===== src/rtl/vasim_symbol_feeder.sv =====
// Unpacks 32-bit stream words into byte symbols for an automata engine, with STE reset, halt and flush/done sequencing.
// Build option: define VASIM_FEEDER_OFFSET_EN to build the sym_offset counter; otherwise sym_offset is tied to 0.
module vasim_symbol_feeder #(
    parameter int FLUSH_CYCLES = 2
) (
    input  logic        clk,
    input  logic        reset,
    input  logic [31:0] s_data,
    input  logic        s_valid,
    output logic        s_ready,
    input  logic        s_last,
    input  logic [2:0]  s_nbytes,
    input  logic        halt,
    output logic [7:0]  symbols,
    output logic        run,
    output logic        ste_reset,
    output logic [31:0] sym_offset,
    output logic        busy,
    output logic        done
);

    // state | meaning
    // IDLE  | waiting for s_valid, automata held in reset
    // INIT  | one cycle of STE reset, offset cleared
    // FEED  | emitting bytes from the holding register
    // FLUSH | FLUSH_CYCLES idle cycles after the final symbol
    // DONE  | one-cycle done pulse
    typedef enum logic [2:0] {IDLE, INIT, FEED, FLUSH, DONE} state_t;

    state_t      state, state_nxt;
    logic [31:0] hold_data;
    logic        hold_full;
    logic [1:0]  byte_idx;
    logic [2:0]  hold_cnt;
    logic        last_taken;
    logic [3:0]  flush_cnt;
    logic [7:0]  sym_q;
    logic        emit;
    logic        final_emit;
    logic        accept;
    logic [31:0] hold_shift;
    logic [7:0]  cur_byte;
    logic [2:0]  nbytes_dec;

    assign nbytes_dec = (s_nbytes == 3'd0 || s_nbytes > 3'd4) ? 3'd4 : s_nbytes;
    assign hold_shift = hold_data >> {byte_idx, 3'b000};
    assign cur_byte   = hold_shift[7:0];
    assign accept     = s_valid && s_ready;
    assign busy       = (state != IDLE);
    assign symbols    = run ? cur_byte : sym_q;

    always_ff @(posedge clk or posedge reset) begin
        if (reset) state <= IDLE;
        else       state <= state_nxt;
    end

    always_comb begin
        state_nxt  = state;
        emit       = 1'b0;
        final_emit = 1'b0;
        s_ready    = 1'b0;
        run        = 1'b0;
        ste_reset  = 1'b0;
        done       = 1'b0;
        case (state)
            IDLE: begin
                ste_reset = 1'b1;
                if (s_valid) state_nxt = INIT;
            end
            INIT: begin
                ste_reset = 1'b1;
                state_nxt = FEED;
            end
            FEED: begin
                emit       = hold_full && !halt;
                final_emit = emit && ({1'b0, byte_idx} == hold_cnt - 3'd1);
                run        = emit;
                // Once the last word is in, nothing more is taken until the next stream.
                s_ready    = !halt && !last_taken && (!hold_full || final_emit);
                if (final_emit && last_taken) state_nxt = FLUSH;
            end
            FLUSH: begin
                if (flush_cnt == 4'd0) state_nxt = DONE;
            end
            DONE: begin
                done      = 1'b1;
                state_nxt = IDLE;
            end
            default: state_nxt = IDLE;
        endcase
    end

    always_ff @(posedge clk or posedge reset) begin
        if (reset) begin
            hold_data  <= '0;
            hold_full  <= 1'b0;
            byte_idx   <= '0;
            hold_cnt   <= 3'd4;
            last_taken <= 1'b0;
            sym_q      <= '0;
            flush_cnt  <= '0;
        end else begin
            if (state == INIT) begin
                hold_full  <= 1'b0;
                byte_idx   <= '0;
                last_taken <= 1'b0;
            end else if (state == FEED) begin
                if (accept) begin
                    hold_data  <= s_data;
                    hold_full  <= 1'b1;
                    byte_idx   <= '0;
                    hold_cnt   <= s_last ? nbytes_dec : 3'd4;
                    last_taken <= s_last;
                end else if (final_emit) begin
                    hold_full <= 1'b0;
                end else if (emit) begin
                    byte_idx <= byte_idx + 2'd1;
                end
            end
            if (emit) sym_q <= cur_byte;
            // Down-counter preloaded during FEED so FLUSH lasts exactly FLUSH_CYCLES cycles.
            if (state == FEED)
                flush_cnt <= 4'(FLUSH_CYCLES - 1);
            else if (state == FLUSH && flush_cnt != 4'd0)
                flush_cnt <= flush_cnt - 4'd1;
        end
    end

`ifdef VASIM_FEEDER_OFFSET_EN
    logic [31:0] offset_q;

    always_ff @(posedge clk or posedge reset) begin
        if (reset)
            offset_q <= '0;
        else if ((state == IDLE && s_valid) || state == INIT)
            offset_q <= '0;
        else if (emit)
            offset_q <= offset_q + 32'd1;
    end

    assign sym_offset = offset_q;
`else
    assign sym_offset = '0;
`endif

endmodule


===== config.mk =====
export PLATFORM = asap7
export DESIGN_NAME = vasim_symbol_feeder
export DESIGN_NICKNAME = d
export VERILOG_FILES = /design/src/rtl/vasim_symbol_feeder.sv
export SDC_FILE = /design/constraint.sdc
export NUM_CORES = 1
export LEC_CHECK = 0
export BUFFER_PORTS_ARGS = -buffer_cell BUFx4_ASAP7_75t_R
export CAP_MARGIN = 20
export CORE_ASPECT_RATIO = 1.1
export CORE_MARGIN = 1
export CORE_UTILIZATION = 56
export CORNER = TC
export DETAILED_ROUTE_END_ITERATION = 8
export PLACE_DENSITY = 0.83
export SKIP_CTS_REPAIR_TIMING = 1
export SYNTH_ARGS = -nofsm -noshare
export SYNTH_HDL_FRONTEND = slang
export SYNTH_SLANG_ARGS = --single-unit

===== constraint.sdc =====
# times in ps, capacitances in fF
create_clock -name clk -period 363 [get_ports clk]
set_clock_uncertainty 5 [all_clocks]
set_input_delay 36.3 -clock clk [delete_from_list [all_inputs] [get_ports clk]]
set_output_delay 36.3 -clock clk [all_outputs]
set_load 0.5 [all_outputs]

Word level (Yosys, flattened, before mapping):

Index checks and enable logic that the tools add are counted.

* bits in registers: 54
* bits of input ports: 40
* output and inout port bits: 45
* logic and storage cells: 77

* add/sub/neg operators: 3
* $lt $le $gt $ge: 1
* equal/unequal tests: 9
* shift operators: 1
* muxes and demuxes: 26
* bitwise logic cells: 1
* reductions and logical operators: 28

Operator list (number)
* 32-bit by 5-bit right shift with 8-bit output: 1
* 3-bit 2-to-1 mux: 5
* 1-bit 2-to-1 mux: 12
* 3-bit one-hot mux with 4 select lines: 1
* 2-bit 2-to-1 mux: 5
* 3-bit AND reduction: 3
* 3-bit nonzero test: 3
* 4-bit 2-to-1 mux: 2
* 8-bit 2-to-1 mux: 1
* 1-bit logical AND: 7
* 3-bit by 2-bit == test with 1-bit output, second input constant: 2
* 3-bit zero test: 2
* 2-bit inequality test, second input constant: 3
* 2-bit nonzero test: 3
* 4-bit zero test: 1
* 2-bit AND reduction: 2
* 4-bit nonzero test: 1
* 4-bit by 1-bit subtractor with 4-bit output, second input constant: 1
* 2-bit by 3-bit == test with 1-bit output: 1
* 3-bit by 1-bit == test with 1-bit output, second input constant: 1
* 3-bit == test, second input constant: 1
* 3-bit > comparator, second input constant: 1
* 1-bit zero test: 3
* 3-bit by 1-bit inequality test with 1-bit output, second input constant: 1
* 5 further kinds: 6

Depth between registers and ports, before layout:

* depth in word-level cells: 10
* mapped depth: 8
* gate-level depth less buffers: 5

Worst setup path after synthesis:

No wires, ideal clock.

* kind: register -> register
* start point: register state[0]
* end point: register hold_data[16]
* setup time: 18.8 ps
* arrival: 297.6 ps
* data required time: 339.2 ps
* path slack: 41.7 ps
* cell stages (with the launch flop): 8
* buffers on the path: 2
* clock period less this slack: 321.3 ps
* cells stage by stage: DFFASRHQNx1 -> INVx3 -> OR3x1 -> OR4x1 -> BUFx6f -> AOI21x1 -> BUFx6f -> OA21x2

* cells in the longest elaborated chain, start to end: 4
* elaborated cells between the ends (all ways): 6
* those cells by class: 2 x eq/ne; 1 x mux; 1 x bitwise; 2 x reduce/logical

RTL lines
* start, declared: RTL line 30 `state_t state, state_nxt;`
* start signal, assigned: RTL line 54 `else state <= state_nxt;`
* 3-bit by 2-bit == test with 1-bit output: RTL line 65, 107
* 1-bit 2-to-1 mux: RTL line 65 `case (state)`
* 1-bit logical AND: RTL line 48 `assign accept = s_valid && s_ready;`
* 3-bit AND reduction (no line) *
* end signal, assigned: RTL line 109 `hold_data <= s_data;`
* end, declared: RTL line 31 `logic [31:0] hold_data;`

Mark *: on every way between the ends. The rest lies on a longest branch, timed or not.
A chain may end at the register's enable or synchronous reset.

Worst setup path after layout:

* start point: register byte_idx[1]
* end point: output port symbols[7]

* cells in the longest elaborated chain, start to end: 2

RTL lines
* start, declared: RTL line 33 `logic [1:0] byte_idx;`
* start signal, assigned: RTL line 117 `byte_idx <= byte_idx + 2'd1;`
* 32-bit by 5-bit right shift with 8-bit output: RTL line 46 `assign hold_shift = hold_data >> {byte_idx, 3'b000};`
* 8-bit 2-to-1 mux
* end, declared: RTL line 14 `output logic [7:0] symbols,`

No other way between the ends.

==> flow_summary_export.csv <==
group,metric,value,unit
detailed_routing,dr.pass1.iters,4,
sta,setup_ws,7.78,ps
cells_and_area,drive_gt1_frac,0.434,
clock_tree,htree_num_levels,2,
global_routing,grt_pass1_wl,1.43,mm
detailed_routing,postRouteAntennaNets,0,
cells_and_area,regArea,20.5,sq um
placement,dpl_worst_slack,46.5,ps
clock_tree,clock_latency,58,ps
pwr,pwr-share-seq,0.395,
clock_tree,clockBufferDepth,2,
sta,period_needed,355,ps
pwr,clockPowerShare,0.108,
global_routing,grt_use_total,0.0839,
synth,netlist_instances,342,
cells_and_area,utilization,0.687,
synth,yosysUniqueCellTypes,30,
worst_setup_path,max_stage_delay,70,ps
synth,synth_adder_area_share,0,
sta,hold_violations,0,
worst_setup_path,crit_arrival,314,ps
worst_setup_path,crit_fanout,34,
detailed_routing,drt-m2-wl,318,microns
synth,synth-compound-area-share,0.327,
global_routing,grt_start_max_net_pins,37,
pwr,peakVddDrop,4870,uV
placement,dpl.cell_count,506,
synth,synth-simple-area-share,0.112,
outcome,outcome,"finished clean",
sta,drv_slew,0,
sta,hold_ws,1.56,ps
pwr,switchingPower,0.301,mW
sta,finalSetupViolations,0,
clock_tree,numCtsBuffers,5,
cells_and_area,multiInputGateArea,22.1,sq um
sta,fmaxAchievable,2820,MHz
global_routing,grt_pass1_vias,3102,
cells_and_area,layout.nets,495,
sta,timing.slew.headroom,0.471,
worst_setup_path,required,322,ps
pwr,p_comb_frac,0.497,
sta,fin_crit_sh,0.979,
floorplanning,ioPinCount,85,
detailed_routing,avgRoutedWirePerCell,1.70,microns
clock_tree,clkTransAtPathRegs,46,ps
synth,avgSynthCellArea,0.145,sq um
placement,hpwl,682,microns
pwr,finalPower,0.880,mW
clock_tree,cts_tree,"done",
worst_setup_path,start_kind,"flop",
pwr,sw_frac_of_total,0.342,
flow_run,cap_violations,0,
synth,ys_seq_area_frac,0.413,
synth,synth_comb_area_leader,"compound AO/OA/AOI/OAI gates",
floorplanning,initial_core_util,0.572,
pwr,power_leakage,41.8,nW
detailed_routing,drt_iter0_drc,56,
cells_and_area,area_growth,20.2,%
placement,gp_congestion,0.555,
global_routing,grt_overflow,0,
synth,synth_xor_xnor_area_share,0.00648,
sta,tns,0,ps
cells_and_area,fill_cells,427,
clock_tree,root_buffer,"BUFx2",
sta,tightest_slew,169,ps
placement,io_buffers,52,
pwr,power_per_cell_area,14800,nW/um^2
detailed_routing,via_per_inst,6.23,
pwr,p_int,0.579,mW
detailed_routing,postRouteWirelength,896,microns
worst_setup_path,crit_type,"reg -> out",
cells_and_area,fin_area,59.5,sq um
synth,ys_warn_count,1,
floorplanning,die_h,11.9,microns
floorplanning,rows,36,
floorplanning,dieArea,130,sq um
synth,synth_seq_cells,54,
floorplanning,core,86.6,sq um
worst_setup_path,slowest_stage,"DFFASRHQNx1",
detailed_routing,drc,0,
worst_hold_path,min_path_type,"in -> async",
worst_setup_path,crit_chain,"BUFx5 -> NAND2x1 -> OA211x2 -> OR3x1 -> OA21x2 -> BUFx4",
synth,synthesis.area,49.5,sq um
cells_and_area,final_cells,528,
detailed_routing,dr_wl_m3,430,microns
placement,place_area,57.4,sq um
floorplanning,die_x,11.0,microns
worst_setup_path,worstSetupEndpointType,"primary output",
cells_and_area,antennaDiodeCount,0,
clock_tree,clock_sinks,54,
detailed_routing,vias,3291,
detailed_routing,wl_m4,92,microns
synth_stat cells:
cell | count | area [sq um]
INVx1 | 55 | 2.41
DFFASRHQNx1 | 54 | 20.5
BUFx2 | 46 | 3.35
OA21x2 | 44 | 4.49
AO211x2 | 34 | 7.93
NAND2x1 | 24 | 2.10
OA211x2 | 19 | 2.22
OR3x1 | 11 | 0.962
AND3x1 | 7 | 0.612
AND2x2 | 6 | 0.525
BUFx3 | 5 | 0.437
NOR2x1 | 5 | 0.437
BUFx6f | 4 | 0.583
AO21x1 | 3 | 0.262
AOI21x1 | 3 | 0.350
OR2x2 | 3 | 0.262
OR4x1 | 3 | 0.306
AND4x1 | 2 | 0.204
AO221x1 | 2 | 0.292
OAI21x1 | 2 | 0.233
AO22x1 | 1 | 0.131
AOI22x1 | 1 | 0.146
INVx2 | 1 | 0.0583
INVx3 | 1 | 0.0729
OAI22x1 | 1 | 0.146
OR5x1 | 1 | 0.117
TIEHIx1 | 1 | 0.0437
TIELOx1 | 1 | 0.0437
XNOR2x2 | 1 | 0.160
XOR2x2 | 1 | 0.160
state kept, by name, summed over array words and instances, names as in the netlist:
| signal | count |
|---|---|
| last_taken | 1 |
| flush_cnt | 4 |
| hold_cnt | 3 |
| byte_idx | 2 |
| hold_full | 1 |
| hold_data | 32 |
| sym_q | 8 |
| state | 3 |
power by group through the flow:
| stage | sequential (mW) | combinational, mW | clock [mW] |
|---|---|---|---|
| after floorplan | 0.347 | 0.354 | 0 |
| after global placement | 0.356 | 0.411 | 0 |
| after detailed placement | 0.359 | 0.418 | 0 |
| after CTS | 0.352 | 0.419 | 0.0951 |
| after global routing | 0.352 | 0.458 | 0.0998 |
| final | 0.348 | 0.438 | 0.0946 |
placed cells by master, fill, tap and decap left out, drive strengths merged:
cell type,synthesis,routed
AOI21,3,3
NOR2,5,5
AO22,1,1
AO211,34,34
XOR2,1,1
XNOR2,1,1
AND2,6,6
INV,57,57
AND4,2,2
OAI22,1,1
AND3,7,7
AO221,2,2
NAND2,24,24
TIEHI,1,54
OR2,3,3
OR4,3,3
AOI22,1,1
DFFASRHQN,54,54
OA21,44,44
OR3,11,11
OAI21,2,2
OA211,19,19
AO21,3,3
OR5,1,1
BUF,55,85
TIELO,1,32
cell families (layout without fill, tap and decap cells):
kind of cell	count (synthesis)	in the layout
simple gates	62	62
compound gates	110	110
other cells	2	86
buf+inv	112	142
flops	54	54
xor+xnor	2	2
critical path, delay by kind of cell (launching register included):
kind                   cells  cell delay [ps]
buffers and inverters      2               72
DFF                        1               70
AOI/OAI and AO/OA          2               57
and+or+nand+nor            2               45
area by class of cell:
class	count	area share
tie	86	0.0632
timing repair buffer	77	0.129
tap	72	0.0353
sequential	54	0.344
clock buffer	8	0.0149
multi-input combinational	174	0.371
inverter	57	0.0431
final timing paths:
path                                          startpoint                         to  slack (ps)  cells after the start
worst min register to register  flush_cnt[3]$_DFFE_PP0P_   flush_cnt[3]$_DFFE_PP0P_          52                      1
worst min-delay path                               reset   hold_data[9]$_DFFE_PP0P_           2                      2
worst max register to register   hold_cnt[1]$_DFFE_PP0P_  hold_data[26]$_DFFE_PP0P_          34                      8
max in group asynchronous                          reset      hold_full$_DFFE_PP0P_         258                      3
worst max-delay path             byte_idx[1]$_DFFE_PP0P_                 symbols[7]           8                      6
min in group clk                              s_data[13]  hold_data[13]$_DFFE_PP0P_           3                      3
metal layers:
| metal | GRT usage | vias to the layer above | share of wire |
|---|---|---|---|
| M1 | - | 1252 | - |
| M2 | 0.192 | 1761 | 0.35 |
| M3 | 0.162 | 223 | 0.48 |
| M4 | 0.0252 | 55 | 0.10 |
| M5 | 0.0341 | 0 | 0.061 |
| M6 | 0 | 0 | 0 |
| M7 | 0 | - | 0 |
No activity file was read; power rests on OpenSTA's default activity.
